Note: the PDK is modified. The flow below ran on ASAP7 with modified .lib files, in which the cells' delays, pin capacitances and power were randomly rescaled. The results are therefore not those of the original ASAP7. The other PDK files (.lef, .gds, wire RC) are unchanged.

==> src/rtl/register_file_sb_pkg.sv <==
// Shared CPU register-file constants and helpers.
//   REG_ADDR_WIDTH / DATA_WIDTH : default architectural register geometry
//   REG_ZERO                    : hard-wired zero register index
//   idx_to_onehot               : register index -> one-hot select vector
//                                 (also used by the forwarding unit)
package register_file_sb_pkg;

  localparam int REG_ADDR_WIDTH = 5;
  localparam int DATA_WIDTH     = 32;
  localparam logic [REG_ADDR_WIDTH-1:0] REG_ZERO = '0;

  function automatic logic [(2**REG_ADDR_WIDTH)-1:0] idx_to_onehot(
    input logic [REG_ADDR_WIDTH-1:0] idx
  );
    idx_to_onehot      = '0;
    idx_to_onehot[idx] = 1'b1;
  endfunction

endpackage

==> src/rtl/register_file_sb_scoreboard.sv <==
// Busy scoreboard for in-flight long-latency results.
//   clk, rst      : clock, synchronous active-high reset
//   rsv_addr      : issue-stage reservation index (0 = none)
//   wr1_addr      : long-latency writeback index, clears busy (0 = none)
//   lookup_addr   : packed per-read-port indices
//   lookup_busy   : per-port busy flag, masked by a completing wr1
//   any_busy      : registered, at least one busy bit set
//   busy_count    : registered count of busy registers
module regfile_scoreboard
  import register_file_sb_pkg::*;
#(
  parameter int ADDR_WIDTH = REG_ADDR_WIDTH,
  parameter int NUM_READ   = 2
) (
  input  logic                             clk,
  input  logic                             rst,
  input  logic [ADDR_WIDTH-1:0]            rsv_addr,
  input  logic [ADDR_WIDTH-1:0]            wr1_addr,
  input  logic [NUM_READ*ADDR_WIDTH-1:0]   lookup_addr,
  output logic [NUM_READ-1:0]              lookup_busy,
  output logic                             any_busy,
  output logic [ADDR_WIDTH:0]              busy_count
);

  localparam int NREGS = 2**ADDR_WIDTH;
  localparam logic [ADDR_WIDTH-1:0] ZERO_IDX = ADDR_WIDTH'(REG_ZERO);

  logic [NREGS-1:0]      busy;
  logic [NREGS-1:0]      busy_next;
  logic [NREGS-1:0]      rsv_hot;
  logic [NREGS-1:0]      clr_hot;
  logic                  do_rsv;
  logic                  do_clr;
  logic                  cnt_inc;
  logic                  cnt_dec;
  logic [ADDR_WIDTH-1:0] look_idx;

  assign do_rsv = (rsv_addr != ZERO_IDX);
  assign do_clr = (wr1_addr != ZERO_IDX);

  always_comb begin
    rsv_hot = do_rsv ? NREGS'(idx_to_onehot(REG_ADDR_WIDTH'(rsv_addr))) : '0;
    clr_hot = do_clr ? NREGS'(idx_to_onehot(REG_ADDR_WIDTH'(wr1_addr))) : '0;
    // Set after clear so a same-index reserve/complete leaves the bit set.
    busy_next    = (busy & ~clr_hot) | rsv_hot;
    busy_next[0] = 1'b0;
    cnt_inc = do_rsv && !busy[rsv_addr];
    // A clear on the index being reserved this cycle is absorbed by the reserve.
    cnt_dec = do_clr && busy[wr1_addr] && (wr1_addr != rsv_addr);
  end

  always_ff @(posedge clk) begin
    if (rst) begin
      busy       <= '0;
      busy_count <= '0;
      any_busy   <= 1'b0;
    end else begin
      busy       <= busy_next;
      busy_count <= busy_count + (ADDR_WIDTH+1)'(cnt_inc) - (ADDR_WIDTH+1)'(cnt_dec);
      any_busy   <= (busy_next != '0);
    end
  end

  always_comb begin
    lookup_busy = '0;
    look_idx    = '0;
    for (int unsigned k = 0; k < NUM_READ; k++) begin
      look_idx       = lookup_addr[k*ADDR_WIDTH +: ADDR_WIDTH];
      lookup_busy[k] = busy[look_idx] && (wr1_addr != look_idx);
    end
  end

endmodule

==> src/rtl/register_file_sb.sv <==
// General-purpose register file with two write ports, write-to-read bypass
// and a busy scoreboard for long-latency results.
//   clk, rst            : clock, synchronous active-high reset
//   read_addr/read_data : packed multi-port combinational reads
//   read_busy           : per-port "value not yet valid" flag
//   wr0_addr/wr0_data   : fast (ALU) writeback, 0 = no write
//   wr1_addr/wr1_data   : long-latency writeback, clears busy, 0 = no write
//   rsv_addr            : reservation of a destination, 0 = none
//   any_busy/busy_count : registered scoreboard summary
//   debug_out           : stored value of register DEBUG_REG, no bypass
module register_file_sb
  import register_file_sb_pkg::*;
#(
  parameter int DATA_WIDTH = register_file_sb_pkg::DATA_WIDTH,
  parameter int ADDR_WIDTH = REG_ADDR_WIDTH,
  parameter int NUM_READ   = 2,
  parameter int DEBUG_REG  = 1
) (
  input  logic                            clk,
  input  logic                            rst,
  input  logic [NUM_READ*ADDR_WIDTH-1:0]  read_addr,
  output logic [NUM_READ*DATA_WIDTH-1:0]  read_data,
  output logic [NUM_READ-1:0]             read_busy,
  input  logic [ADDR_WIDTH-1:0]           wr0_addr,
  input  logic [DATA_WIDTH-1:0]           wr0_data,
  input  logic [ADDR_WIDTH-1:0]           wr1_addr,
  input  logic [DATA_WIDTH-1:0]           wr1_data,
  input  logic [ADDR_WIDTH-1:0]           rsv_addr,
  output logic                            any_busy,
  output logic [ADDR_WIDTH:0]             busy_count,
  output logic [DATA_WIDTH-1:0]           debug_out
);

  localparam int NREGS = 2**ADDR_WIDTH;
  localparam logic [ADDR_WIDTH-1:0] ZERO_IDX = ADDR_WIDTH'(REG_ZERO);

  logic [DATA_WIDTH-1:0] mem [NREGS];
  logic [ADDR_WIDTH-1:0] rd_idx;

  always_ff @(posedge clk) begin
    if (rst) begin
      for (int unsigned i = 0; i < NREGS; i++) begin
        mem[i] <= '0;
      end
    end else begin
      // wr0 is applied last so it owns the final value on an index collision.
      if (wr1_addr != ZERO_IDX) mem[wr1_addr] <= wr1_data;
      if (wr0_addr != ZERO_IDX) mem[wr0_addr] <= wr0_data;
    end
  end

  always_comb begin
    read_data = '0;
    rd_idx    = '0;
    for (int unsigned k = 0; k < NUM_READ; k++) begin
      rd_idx = read_addr[k*ADDR_WIDTH +: ADDR_WIDTH];
      if (rd_idx == ZERO_IDX)
        read_data[k*DATA_WIDTH +: DATA_WIDTH] = '0;
      else if (wr0_addr == rd_idx)
        read_data[k*DATA_WIDTH +: DATA_WIDTH] = wr0_data;
      else if (wr1_addr == rd_idx)
        read_data[k*DATA_WIDTH +: DATA_WIDTH] = wr1_data;
      else
        read_data[k*DATA_WIDTH +: DATA_WIDTH] = mem[rd_idx];
    end
  end

  assign debug_out = mem[DEBUG_REG];

  regfile_scoreboard #(
    .ADDR_WIDTH (ADDR_WIDTH),
    .NUM_READ   (NUM_READ)
  ) u_scoreboard (
    .clk         (clk),
    .rst         (rst),
    .rsv_addr    (rsv_addr),
    .wr1_addr    (wr1_addr),
    .lookup_addr (read_addr),
    .lookup_busy (read_busy),
    .any_busy    (any_busy),
    .busy_count  (busy_count)
  );

endmodule

==> config.mk <==
export PLATFORM = asap7
export DESIGN_NAME = register_file_sb
export DESIGN_NICKNAME = d
export VERILOG_FILES = /design/src/rtl/register_file_sb_pkg.sv /design/src/rtl/register_file_sb_scoreboard.sv /design/src/rtl/register_file_sb.sv
export SDC_FILE = /design/constraint.sdc
export NUM_CORES = 2
export LEC_CHECK = 0
export BUFFER_PORTS_ARGS = -buffer_cell BUFx2_ASAP7_75t_R
export CAP_MARGIN = 20
export CORE_UTILIZATION = 35
export CORNER = TC
export DETAILED_ROUTE_END_ITERATION = 7
export GPL_ROUTABILITY_DRIVEN = 0
export GPL_TIMING_DRIVEN = 0
export PLACE_DENSITY_LB_ADDON = 0.3
export SYNTH_ARGS = -nofsm -noshare
export SYNTH_HDL_FRONTEND = slang
export SYNTH_HIERARCHICAL = 1
export SYNTH_MINIMUM_KEEP_SIZE = 0
export SYNTH_SLANG_ARGS = --single-unit
export TC_NLDM_LIB_FILES = /design/modified/asap7sc7p5t_AO_RVT_TT_nldm_211120.lib /design/modified/asap7sc7p5t_INVBUF_RVT_TT_nldm_220122.lib /design/modified/asap7sc7p5t_OA_RVT_TT_nldm_211120.lib /design/modified/asap7sc7p5t_SIMPLE_RVT_TT_nldm_211120.lib /design/modified/asap7sc7p5t_SEQ_RVT_TT_nldm_220123.lib
==> constraint.sdc <==
# times in ps, capacitances in fF
create_clock -name clk -period 1138 [get_ports clk]
set_input_delay 56.9 -clock clk [delete_from_list [all_inputs] [get_ports clk]]
set_output_delay 56.9 -clock clk [all_outputs]
set_load 2 [all_outputs]
==> asap7_excerpts/config.mk <==
# Some lines of asap7/config.mk
# A value set with ?= is a default, which the design's own settings replace.
export DONT_USE_CELLS          = *x1p*_ASAP7* *xp*_ASAP7*
export DONT_USE_CELLS          += SDF* ICG*
export IO_PLACER_H             ?= M4
export IO_PLACER_V             ?= M5
export PLACE_DENSITY ?= 0.60
export MIN_ROUTING_LAYER       ?= M2
export MIN_CLK_ROUTING_LAYER   ?= M4
export MAX_ROUTING_LAYER       ?= M7
==> asap7_excerpts/tech.lef <==
# Some lines of asap7/lef/asap7_tech_1x_201209.lef
LAYER M2
  TYPE ROUTING ;
  DIRECTION HORIZONTAL ;
  WIDTH 0.018 ;
  PITCH 0.045 0.036 ;
END M2
LAYER M3
  TYPE ROUTING ;
  DIRECTION VERTICAL ;
  PITCH 0.036 ;
  WIDTH 0.018 ;
END M3
LAYER M4
  TYPE ROUTING ;
  DIRECTION HORIZONTAL ;
  PITCH 0.048 ;
  WIDTH 0.024 ;
END M4
LAYER M5
  TYPE ROUTING ;
  DIRECTION VERTICAL ;
  PITCH 0.048 ;
  WIDTH 0.024 ;
END M5
LAYER M6
  TYPE ROUTING ;
  DIRECTION HORIZONTAL ;
  PITCH 0.064 ;
  WIDTH 0.032 ;
END M6
LAYER M7
  TYPE ROUTING ;
  DIRECTION VERTICAL ;
  PITCH 0.064 ;
  WIDTH 0.032 ;
  TYPE ROUTING ;
  DIRECTION VERTICAL ;
END M7
# Some lines of asap7/lef/asap7sc7p5t_28_R_1x_220121a.lef
SITE asap7sc7p5t
  CLASS CORE ;
  SIZE 0.054 BY 0.270 ;
END asap7sc7p5t
==> asap7_excerpts/setRC.tcl <==
# Some lines of asap7/setRC.tcl
# kohm/um and fF/um, for estimates until the routed wires are extracted.
set_layer_rc -layer M2 -resistance 4.62311E-02 -capacitance 1.84542E-01
set_layer_rc -layer M3 -resistance 3.63251E-02 -capacitance 1.53955E-01
set_layer_rc -layer M4 -resistance 2.03083E-02 -capacitance 1.89434E-01
set_layer_rc -layer M5 -resistance 1.93005E-02 -capacitance 1.71593E-01
set_layer_rc -layer M6 -resistance 1.18619E-02 -capacitance 1.76146E-01
set_layer_rc -layer M7 -resistance 1.25311E-02 -capacitance 1.47030E-01
set_wire_rc -signal -resistance 3.23151E-02 -capacitance 1.73323E-01
set_wire_rc -clock -resistance 5.13971E-02 -capacitance 1.44549E-01
==> asap7_excerpts/modified/cells.lib <==
/* modified .lib: these are not the original PDK's values */
/* Excerpt of the modified library that the flow read. It holds, for a selection of cell families,
   the type with the most total area after synthesis. It also covers part of the worst setup path
   after layout. Delay tables are given for some arcs of that path, cut to the rows and columns near
   its slews and loads. Of an arc's conditions, only those that set its delay on the path are kept.
   The other tables are samples, cut to their first index points. Units and nominal conditions, the
   same in each file, are given once. Other cells, attributes and tables are omitted. */
/* /design/modified/asap7sc7p5t_AO_RVT_TT_nldm_211120.lib (modified) */
library (asap7sc7p5t_AO_RVT_TT_nldm_211120) {
  delay_model : table_lookup;
  capacitive_load_unit (1,ff);
  leakage_power_unit : "1pW";
  time_unit : "1ps";
  voltage_unit : "1V";
  input_threshold_pct_fall : 50;
  input_threshold_pct_rise : 50;
  nom_voltage : 0.7;
  output_threshold_pct_fall : 50;
  output_threshold_pct_rise : 50;
  slew_lower_threshold_pct_fall : 10;
  slew_lower_threshold_pct_rise : 10;
  slew_upper_threshold_pct_fall : 90;
  slew_upper_threshold_pct_rise : 90;
  lu_table_template (delay_template_7x7_x1) {
    variable_1 : input_net_transition;
    variable_2 : total_output_net_capacitance;
  }
  power_lut_template (power_template_7x7_x1) {
    variable_1 : input_transition_time;
    variable_2 : total_output_net_capacitance;
  }
  cell (AO222x2_ASAP7_75t_R) {
    area : 0.17496;
    leakage_power () {
      value : 118.957;
    }
    pin (Y) {
      direction : output;
      function : "(A1 * A2) + (B1 * B2) + (C1 * C2)";
      internal_power () {
        related_pin : "C2";
        when : "(!A1 * !A2 * !B1 * !B2 * C1)";
        rise_power (power_template_7x7_x1) {
          index_1 ("5, 10, 20");
          index_2 ("1.44, 2.88, 5.76");
          values ( \
            "0.185724, 0.193757, 0.202925", \
            "0.183414, 0.191076, 0.200076", \
            "0.174198, 0.179722, 0.187035" \
          );
        }
      }
    }
    pin (A1) {
      direction : input;
      capacitance : 0.624673;
      rise_capacitance : 0.61647;
      fall_capacitance : 0.624673;
    }
    pin (A2) {
      direction : input;
      capacitance : 0.586719;
      rise_capacitance : 0.586712;
      fall_capacitance : 0.586719;
    }
    pin (B1) {
      direction : input;
      capacitance : 0.620614;
      rise_capacitance : 0.61305;
      fall_capacitance : 0.620614;
    }
    pin (B2) {
      direction : input;
      capacitance : 0.568912;
      rise_capacitance : 0.568912;
      fall_capacitance : 0.567476;
    }
    pin (C1) {
      direction : input;
      capacitance : 0.671624;
      rise_capacitance : 0.671624;
      fall_capacitance : 0.670598;
    }
    pin (C2) {
      direction : input;
      capacitance : 0.622197;
      rise_capacitance : 0.622197;
      fall_capacitance : 0.613999;
    }
  }
  cell (AO32x1_ASAP7_75t_R) {
    area : 0.11664;
    pin (Y) {
      direction : output;
      function : "(A1 * A2 * A3) + (B1 * B2)";
      timing () {
        related_pin : "B1";
        timing_sense : positive_unate;
        timing_type : combinational;
        when : "(A1 * A2 * !A3 * B2)";
        cell_rise (delay_template_7x7_x1) {
          index_1 ("10, 20, 40");
          index_2 ("0.72, 1.44");
          values ( \
            "22.2017, 25.8029", \
            "25.0184, 28.5886", \
            "30.1, 33.7411" \
          );
        }
      }
    }
    pin (A1) {
      direction : input;
      capacitance : 0.572735;
      rise_capacitance : 0.568303;
      fall_capacitance : 0.572735;
    }
    pin (A2) {
      direction : input;
      capacitance : 0.475234;
      rise_capacitance : 0.475234;
      fall_capacitance : 0.471027;
    }
    pin (A3) {
      direction : input;
      capacitance : 0.530473;
      rise_capacitance : 0.530473;
      fall_capacitance : 0.525598;
    }
    pin (B1) {
      direction : input;
      capacitance : 0.505078;
      rise_capacitance : 0.505078;
      fall_capacitance : 0.505062;
    }
    pin (B2) {
      direction : input;
      capacitance : 0.457292;
      rise_capacitance : 0.457292;
      fall_capacitance : 0.45084;
    }
  }
}
/* /design/modified/asap7sc7p5t_INVBUF_RVT_TT_nldm_220122.lib (modified) */
library (asap7sc7p5t_INVBUF_RVT_TT_nldm_211120) {
  lu_table_template (delay_template_7x7_x1) {
    variable_1 : input_net_transition;
    variable_2 : total_output_net_capacitance;
  }
  cell (BUFx2_ASAP7_75t_R) {
    area : 0.0729;
    leakage_power () {
      value : 62.756;
    }
    pin (Y) {
      direction : output;
      function : "A";
      timing () {
        related_pin : "A";
        timing_sense : positive_unate;
        timing_type : combinational;
        cell_fall (delay_template_7x7_x1) {
          index_1 ("5, 10, 20");
          index_2 ("2.88, 5.76, 11.52, 23.04, 46.08");
          values ( \
            "17.8597, 22.2278, 30.2607, 45.8938, 77.0284", \
            "19.2765, 23.6451, 31.6784, 47.3401, 78.457", \
            "22.2599, 26.5729, 34.6908, 50.3448, 81.5204" \
          );
        }
      }
    }
    pin (A) {
      direction : input;
      capacitance : 0.630449;
      rise_capacitance : 0.630449;
      fall_capacitance : 0.630391;
    }
  }
  cell (BUFx6f_ASAP7_75t_R) {
    area : 0.1458;
    pin (Y) {
      direction : output;
      function : "A";
      timing () {
        related_pin : "A";
        timing_sense : positive_unate;
        timing_type : combinational;
        cell_fall (delay_template_7x7_x1) {
          index_1 ("10, 20");
          index_2 ("11.52, 23.04, 46.08");
          values ( \
            "19.674, 25.2528, 35.8971", \
            "22.6148, 28.1803, 38.809" \
          );
        }
      }
    }
    pin (A) {
      direction : input;
      capacitance : 1.41939;
      rise_capacitance : 1.41799;
      fall_capacitance : 1.41939;
    }
  }
  cell (INVx1_ASAP7_75t_R) {
    area : 0.04374;
    leakage_power () {
      value : 30.6953;
    }
    pin (Y) {
      direction : output;
      function : "!A";
      timing () {
        related_pin : "A";
        timing_sense : negative_unate;
        timing_type : combinational;
        cell_rise (delay_template_7x7_x1) {
          index_1 ("5, 10, 20");
          index_2 ("0.72, 1.44");
          values ( \
            "6.76901, 9.64443", \
            "8.52537, 11.3836", \
            "11.3613, 14.9632" \
          );
        }
      }
    }
    pin (A) {
      direction : input;
      capacitance : 0.582732;
      rise_capacitance : 0.582732;
      fall_capacitance : 0.582468;
    }
  }
}
/* /design/modified/asap7sc7p5t_OA_RVT_TT_nldm_211120.lib (modified) */
library (asap7sc7p5t_OA_RVT_TT_nldm_211120) {
  lu_table_template (delay_template_7x7_x1) {
    variable_1 : input_net_transition;
    variable_2 : total_output_net_capacitance;
  }
  power_lut_template (power_template_7x7_x1) {
    variable_1 : input_transition_time;
    variable_2 : total_output_net_capacitance;
  }
  cell (OA211x2_ASAP7_75t_R) {
    area : 0.11664;
    pin (Y) {
      direction : output;
      function : "(A1 * B * C) + (A2 * B * C)";
      timing () {
        related_pin : "A2";
        timing_sense : positive_unate;
        timing_type : combinational;
        cell_rise (delay_template_7x7_x1) {
          index_1 ("10, 20, 40");
          index_2 ("1.44, 2.88, 5.76");
          values ( \
            "28.8297, 33.2571, 40.6373", \
            "32.0899, 36.5507, 43.923", \
            "38.1008, 42.5017, 49.8925" \
          );
        }
      }
    }
    pin (A1) {
      direction : input;
      capacitance : 0.58571;
      rise_capacitance : 0.579748;
      fall_capacitance : 0.58571;
    }
    pin (A2) {
      direction : input;
      capacitance : 0.62029;
      rise_capacitance : 0.619981;
      fall_capacitance : 0.62029;
    }
    pin (B) {
      direction : input;
      capacitance : 0.472574;
      rise_capacitance : 0.472574;
      fall_capacitance : 0.465059;
    }
    pin (C) {
      direction : input;
      capacitance : 0.485345;
      rise_capacitance : 0.485345;
      fall_capacitance : 0.475027;
    }
  }
  cell (OA21x2_ASAP7_75t_R) {
    area : 0.10206;
    leakage_power () {
      value : 69.3506;
    }
    pin (Y) {
      direction : output;
      function : "(A1 * B) + (A2 * B)";
      internal_power () {
        related_pin : "B";
        when : "(!A1 * A2)";
        rise_power (power_template_7x7_x1) {
          index_1 ("5, 10");
          index_2 ("1.44, 2.88, 5.76");
          values ( \
            "0.180214, 0.188922, 0.197758", \
            "0.176372, 0.184818, 0.193879" \
          );
        }
      }
    }
    pin (A1) {
      direction : input;
      capacitance : 0.665621;
      rise_capacitance : 0.656574;
      fall_capacitance : 0.665621;
    }
    pin (A2) {
      direction : input;
      capacitance : 0.701869;
      rise_capacitance : 0.700709;
      fall_capacitance : 0.701869;
    }
    pin (B) {
      direction : input;
      capacitance : 0.687185;
      rise_capacitance : 0.687185;
      fall_capacitance : 0.678133;
    }
  }
}
/* /design/modified/asap7sc7p5t_SIMPLE_RVT_TT_nldm_211120.lib (modified) */
library (asap7sc7p5t_SIMPLE_RVT_TT_nldm_211120) {
  lu_table_template (delay_template_7x7_x1) {
    variable_1 : input_net_transition;
    variable_2 : total_output_net_capacitance;
  }
  cell (AND2x2_ASAP7_75t_R) {
    area : 0.08748;
    leakage_power () {
      value : 67.4037;
    }
    pin (Y) {
      direction : output;
      function : "(A * B)";
      timing () {
        related_pin : "A";
        timing_sense : positive_unate;
        timing_type : combinational;
        cell_rise (delay_template_7x7_x1) {
          index_1 ("5, 10");
          index_2 ("1.44, 2.88, 5.76");
          values ( \
            "20.9951, 24.8666, 31.5929", \
            "22.3038, 26.1636, 32.9159" \
          );
        }
      }
    }
    pin (A) {
      direction : input;
      capacitance : 0.468826;
      rise_capacitance : 0.468826;
      fall_capacitance : 0.456;
    }
    pin (B) {
      direction : input;
      capacitance : 0.510532;
      rise_capacitance : 0.510244;
      fall_capacitance : 0.510532;
    }
  }
  cell (FAx1_ASAP7_75t_R) {
    area : 0.20412;
    leakage_power () {
      value : 125.192;
    }
    pin (CON) {
      direction : output;
      function : "(!A * !B) + (!A * !CI) + (!B * !CI)";
      timing () {
        related_pin : "A";
        timing_sense : negative_unate;
        timing_type : combinational;
        cell_rise (delay_template_7x7_x1) {
          index_1 ("5, 10");
          index_2 ("0.72, 1.44, 2.88");
          values ( \
            "18.2635, 23.6211, 34.2776", \
            "19.7848, 25.1935, 35.8369" \
          );
        }
      }
    }
    pin (SN) {
      direction : output;
      function : "(A * B * !CI) + (A * !B * CI) + (!A * B * CI) + (!A * !B * !CI)";
    }
    pin (A) {
      direction : input;
      capacitance : 1.90004;
      rise_capacitance : 1.89622;
      fall_capacitance : 1.90004;
    }
    pin (B) {
      direction : input;
      capacitance : 2.07658;
      rise_capacitance : 2.07569;
      fall_capacitance : 2.07658;
    }
    pin (CI) {
      direction : input;
      capacitance : 1.55424;
      rise_capacitance : 1.55199;
      fall_capacitance : 1.55424;
    }
  }
  cell (NAND2x1_ASAP7_75t_R) {
    area : 0.08748;
    leakage_power () {
      value : 45.6178;
    }
    pin (Y) {
      direction : output;
      function : "(!A) + (!B)";
      timing () {
        related_pin : "A";
        timing_sense : negative_unate;
        timing_type : combinational;
        cell_rise (delay_template_7x7_x1) {
          index_1 ("20, 40, 80");
          index_2 ("11.52, 23.04, 46.08");
          values ( \
            "84.7927, 150.126, 281.108", \
            "95.4671, 161.201, 291.763", \
            "117.543, 182.448, 312.767" \
          );
        }
      }
    }
    pin (A) {
      direction : input;
      capacitance : 1.11891;
      rise_capacitance : 1.11891;
      fall_capacitance : 1.07799;
    }
    pin (B) {
      direction : input;
      capacitance : 1.11907;
      rise_capacitance : 1.11739;
      fall_capacitance : 1.11907;
    }
  }
  cell (NOR2x1_ASAP7_75t_R) {
    area : 0.08748;
    leakage_power () {
      value : 59.9058;
    }
    pin (Y) {
      direction : output;
      function : "(!A * !B)";
      timing () {
        related_pin : "A";
        timing_sense : negative_unate;
        timing_type : combinational;
        cell_rise (delay_template_7x7_x1) {
          index_1 ("5, 10, 20");
          index_2 ("0.72, 1.44");
          values ( \
            "12.4398, 16.2004", \
            "14.4552, 18.2454", \
            "17.655, 21.8725" \
          );
        }
      }
    }
    pin (A) {
      direction : input;
      capacitance : 1.27173;
      rise_capacitance : 1.22395;
      fall_capacitance : 1.27173;
    }
    pin (B) {
      direction : input;
      capacitance : 1.29182;
      rise_capacitance : 1.29182;
      fall_capacitance : 1.28868;
    }
  }
  cell (OR3x1_ASAP7_75t_R) {
    area : 0.08748;
    leakage_power () {
      value : 38.5267;
    }
    pin (Y) {
      direction : output;
      function : "(A) + (B) + (C)";
      timing () {
        related_pin : "A";
        timing_sense : positive_unate;
        timing_type : combinational;
        cell_rise (delay_template_7x7_x1) {
          index_1 ("5, 10");
          index_2 ("0.72, 1.44");
          values ( \
            "13.8369, 17.0196", \
            "15.5796, 18.7563" \
          );
        }
      }
    }
    pin (A) {
      direction : input;
      capacitance : 0.567849;
      rise_capacitance : 0.567849;
      fall_capacitance : 0.565836;
    }
    pin (B) {
      direction : input;
      capacitance : 0.53094;
      rise_capacitance : 0.520073;
      fall_capacitance : 0.53094;
    }
    pin (C) {
      direction : input;
      capacitance : 0.531214;
      rise_capacitance : 0.519334;
      fall_capacitance : 0.531214;
    }
  }
  cell (XOR2x2_ASAP7_75t_R) {
    area : 0.16038;
    leakage_power () {
      value : 138.791;
    }
    pin (Y) {
      direction : output;
      function : "(A * !B) + (!A * B)";
      timing () {
        related_pin : "A";
        timing_sense : positive_unate;
        timing_type : combinational;
        when : "!B";
        cell_rise (delay_template_7x7_x1) {
          index_1 ("5, 10");
          index_2 ("1.44, 2.88");
          values ( \
            "23.2933, 27.2437", \
            "24.5131, 28.4608" \
          );
        }
      }
    }
    pin (A) {
      direction : input;
      capacitance : 1.06817;
      rise_capacitance : 0.973411;
      fall_capacitance : 1.06817;
    }
    pin (B) {
      direction : input;
      capacitance : 1.12756;
      rise_capacitance : 1.12756;
      fall_capacitance : 1.11863;
    }
  }
}
/* /design/modified/asap7sc7p5t_SEQ_RVT_TT_nldm_220123.lib (modified) */
library (asap7sc7p5t_SEQ_RVT_TT_nldm_220123) {
  lu_table_template (delay_template_7x7) {
    variable_1 : input_net_transition;
    variable_2 : total_output_net_capacitance;
  }
  power_lut_template (passive_power_template_7x1) {
    variable_1 : input_transition_time;
  }
  cell (DFFHQNx1_ASAP7_75t_R) {
    area : 0.2916;
    leakage_power () {
      value : 135.545;
    }
    pin (QN) {
      direction : output;
      function : "IQN";
      timing () {
        related_pin : "CLK";
        timing_sense : non_unate;
        timing_type : rising_edge;
        cell_rise (delay_template_7x7) {
          index_1 ("5, 10, 20");
          index_2 ("0.72, 1.44");
          values ( \
            "50.1676, 55.3816", \
            "52.0141, 57.234", \
            "55.5005, 60.7219" \
          );
        }
      }
    }
    pin (CLK) {
      direction : input;
      capacitance : 0.417768;
      rise_capacitance : 0.417531;
      fall_capacitance : 0.417768;
      internal_power () {
        when : "(!D * !QN)";
        fall_power (passive_power_template_7x1) {
          index_1 ("5, 10, 20");
          values ( \
            "0.883709, 0.878424, 0.869339" \
          );
        }
      }
    }
    pin (D) {
      direction : input;
      capacitance : 0.491763;
      rise_capacitance : 0.491763;
      fall_capacitance : 0.489021;
    }
    ff (IQN,IQNN) {
      clocked_on : "CLK";
      next_state : "!D";
    }
  }
}
Results with the modified .lib:
---- The excerpt's cells in the synthesized netlist ----
instances and area
  library cell      number  total area (um^2)
  DFFHQNx1          1030    300.348
  AO222x2           672     117.573
  OA21x2            679     69.299
  OA211x2           585     68.234
  BUFx2             921     67.141
  NAND2x1           687     60.099
  OR3x1             619     54.150
  INVx1             1224    53.538
  AND2x2            363     31.755
  NOR2x1            92      8.048
  XOR2x2            34      5.453
  AO32x1            40      4.666
  BUFx6f            25      3.645
  FAx1              1       0.204
  other types (30)  1463    170.149
  total             8435    1014.301

---- Slew, load and delay along the final worst setup path ----
With extracted wires. A load is pins plus wire; the timer also models wire resistance, so a delay can differ from the table's value at that load.
launch
  kind .................................... input to output
  arrival at the input port ............... 56.9 ps
arc by arc
  library cell  pins   transitions  input wire delay (ps)  slew at the input (ps)  load capacitance (fF)  arc delay (ps)
  BUFx2         A->Y   fall->fall   0.2                    0.8                     4.02                   18.2
  BUFx6f        A->Y   fall->fall   0.2                    15.8                    12.74                  20.7
  BUFx2         A->Y   fall->fall   2.4                    18.9                    19.49                  39.4
  NAND2x1       A->Y   fall->rise   10.4                   72.2                    12.77                  119.0
  BUFx2         A->Y   rise->rise   4.0                    185.5                   15.20                  60.5
  OA21x2        A1->Y  rise->rise   1.3                    64.8                    2.83                   42.4
  AO32x1        B1->Y  rise->rise   0.6                    20.8                    0.70                   25.1
  OA211x2       A2->Y  rise->rise   0.1                    12.3                    1.86                   30.8
  OA21x2        A1->Y  rise->rise   0.3                    17.8                    3.14                   31.0
  BUFx2         A->Y   rise->rise   1.1                    21.7                    2.31                   20.4
at the end point
  data arrival time ....................... 485.2 ps
  data required time ...................... 1081.1 ps
  slack ................................... 595.9 ps

Results with the modified .lib:
==> reports/qor.yml <==
worst_setup_path:
  reg2regPathDepth: 13
  cp.depth: 10
  crit_buf_inv: 5
  startpoint_type: "input pin"
  crit_path_start: "read_addr[6]"
  cp_slowest_cell: "NAND2x1"
  worst-path-max-fanout: 10
  setup.worst_path.class: "input pin to primary output"
  r2r_slack_ps: 632
  path_cells: "BUFx2 > BUFx6f > BUFx2 > NAND2x1 > BUFx2 > OA21x2 > AO32x1 > OA211x2 > OA21x2 > BUFx2"
  crit_family: "buffers and inverters"
  regToRegEndpoint: "u_scoreboard/busy_count[4]"
  cpMostUsedCell: "BUFx2"
  endpoint: "read_data[48]"
  max_stage_delay_ps: 119
  rr_startpoint: "u_scoreboard/busy[27]"
  endpoint_kind: "primary output"
  cp.required_ps: 1081
  cp.arrival_ps: 485
finish:
  layout-drive-gt1-share_pct: 43.4
  area_delta_synth_final_pct: 6.19
  fin_util_pct: 37.3
  fillers: 14103
  n_antenna_cell: 0
  fin_nets: 8795
clock_tree:
  root_buffer: "BUFx16f"
  clock_path_buffers: 3
  cts_tree: "done"
  clock_latency_ps: 92
  cts_hold_buf: 20
  cts-resized-gates: 0
  postCtsSetupBuffers: 0
  clock_sinks: 1030
  clk_pin_slew_worst_paths_ps: 15
  cts_made_buffers: 53
  htree_levels: 2
yosys:
  avgSynthCellArea_um2: 0.120
  synth_fp_nets: 8527
  netlist_area_mm2: 0.00101
  synth-seq-cells: 1030
  synth_area_leaders: "DFFHQNx1 (30%), AO222x2 (12%), OA21x2 (6.8%), OA211x2 (6.7%), BUFx2 (6.6%)"
  synth_fa_ha_area_share_pct: 0.0201
  synth_xor_area_share_pct: 0.634
  yosysTopAreaCell: "DFFHQNx1"
  synth_compound_gate_area_share_pct: 39.0
  ys_seq_area_share_pct: 29.6
  synth-simple-area-share_pct: 17.3
  syn_inst: 8435
  synth_comb_area_leader: "compound AO/OA/AOI/OAI gates"
  synth_cell_types: 44
  yosys_warnings: 33
  yosys.area.top_type_share_pct: 29.6
die:
  fp.dieW_um: 55.8
  dieArea_mm2: 0.00312
  num_rows: 199
  die_h_um: 55.8
  pin_count: 196
  core_area_mm2: 0.00289
  start_util_pct: 35.1
grt:
  grt_max_degree: 28
  grt_usage_pct: 20.4
  grt_pass1_vias: 81605
  grt_overflow_total: 0
  grt_pass1_wl_um: 70000
sta:
  worst_pin_slew_ps: 185
  period_minus_slack_ps: 542
  hold_viol_final: 0
  fin_skew_ps: 4.75
  fmax_mhz: 1840
  tns_ps: 0
  setup_ws_ps: 596
  fin_crit_sh_pct: 47.6
  rsz0062_at_grt: "no"
  maxSlewHeadroom_pct: 42.0
  whs_ps: 14.1
  slew_violations: 0
  setup_violations: 0
detailed_routing:
  vias: 104472
  drcViolationCount: 0
  via_per_inst: 11.2
  routed_wl_um: 56400
  firstDrtPassIters: 8
  postRouteAntennaNets: 0
  drt_iter0_drc: 4120
  wl_per_cell_um: 6.04
hold_path:
  worst_hold_path_type: "input pin to flip-flop"
  min_from: "wr0_data[4]"
pwr:
  power_leakage_uw: 0.515
  ir_drop_uv: 2020
  powerDensity_mw_per_mm2: 3500
place:
  io_buffers: 193
  dp_slack_ps: 596
  hpwl_um: 43800
run:
  drv_cap: 0
outcome:
  status: "complete, no violations"
[power breakdown]
part / total (uW) / internal (uW) / switching, uW
combinational: 777 / 327 / 450
sequential: 1770 / 1730 / 33.8
clock: 1230 / 803 / 425
[placed cells by master, fill, tap and decap left out, drive strengths merged, types with 95 or more instances in the layout]
| master | count |
|---|---|
| BUF | 1329 |
| INV | 1257 |
| DFFHQN | 1030 |
| NAND2 | 689 |
| OA21 | 679 |
| AO222 | 672 |
| OR3 | 619 |
| OA211 | 585 |
| AO21 | 523 |
| AND2 | 363 |
| AO221 | 330 |
| AND3 | 161 |
| NOR2 | 95 |
[stage by stage]
| stage | cells | area, um2 | total power (uW) |
|---|---|---|---|
| 2_1_floorplan | 8435 | 1010 | 2340 |
| 3_3_place_gp | 9227 | 1050 | 2550 |
| 3_5_place_dp | 9227 | 1050 | 2560 |
| 4_1_cts | 9345 | 1080 | 3720 |
| 5_1_grt | 9345 | 1080 | 3770 |
| 6_report | 9345 | 1080 | 3770 |
[metal layers]
metal  wire length, um  part of all wire [%]  up-vias  global-route usage [%]
M5                6050                    11      524                    12.7
M2               15100                    27    54804                    38.4
M4               12300                    22     3343                    16.1
M7                  48                 0.085        -                  0.0248
M6                 681                   1.2       50                   0.816
M3               22200                    39    14464                    34.7
M1                   -                     -    31287                       -
[cells by family (layout without fill, tap and decap cells)]
logic type | count (synthesis) | count (layout)
adder cells (fa/ha/maj) | 1 | 1
XOR/XNOR | 40 | 40
AND/OR/NAND/NOR | 1987 | 1987
flip-flops | 1030 | 1030
AO/OA/AOI/OAI | 3096 | 3096
buffers and inverters | 2281 | 2592
[layout make-up]
cell class	instances	area (um2)	area share [%]
Multi-Input combinational cell	5124	578	53.7
Sequential cell	1030	300	27.9
Buffer	1050	82.1	7.62
Inverter	1231	54.0	5.01
Clock buffer	66	25.4	2.36
Tap cell	599	17.5	1.62
Timing Repair Buffer	213	15.5	1.44
Clock inverter	32	4.36	0.405
[worst min path at each step]
| stage | to | cells past startpoint | slack [ps] |
|---|---|---|---|
| floorplan | mem[1][31] | 1 | 67 |
| global placement | mem[14][8] | 2 | 77 |
| detailed placement | mem[18][29] | 2 | 77 |
| CTS | mem[7][8] | 2 | 0.4 |
| global route | mem[7][4] | 2 | 10 |
| finish | mem[7][4] | 2 | 14 |
[state kept, by name, indices dropped and copies added (netlist names)]
| signal | count |
|---|---|
| mem | 992 |
| u_scoreboard/busy | 31 |
| u_scoreboard/busy_count | 6 |
| u_scoreboard/any_busy | 1 |
[synthesized netlist by cell type, drive strengths merged]
cell	instances
AO221	330
AOI211	19
FA	1
XNOR2	6
AOI21	2
AOI22	80
OA21	679
AND2	363
NAND2	689
AO32	40
AO21	523
AOI221	30
NOR2	95
OA211	585
XOR2	34
NAND3	4
OA22	4
BUF	1050
OAI21	8
AO22	12
INV	1231
OA222	56
OAI22	56
OR5	8
OR4	5
AO222	672
DFFHQN	1030
OR3	619
AND3	161
NOR3	3
OR2	25
AND5	3
AND4	12
Note: power is estimated with default switching activity, not from simulation.
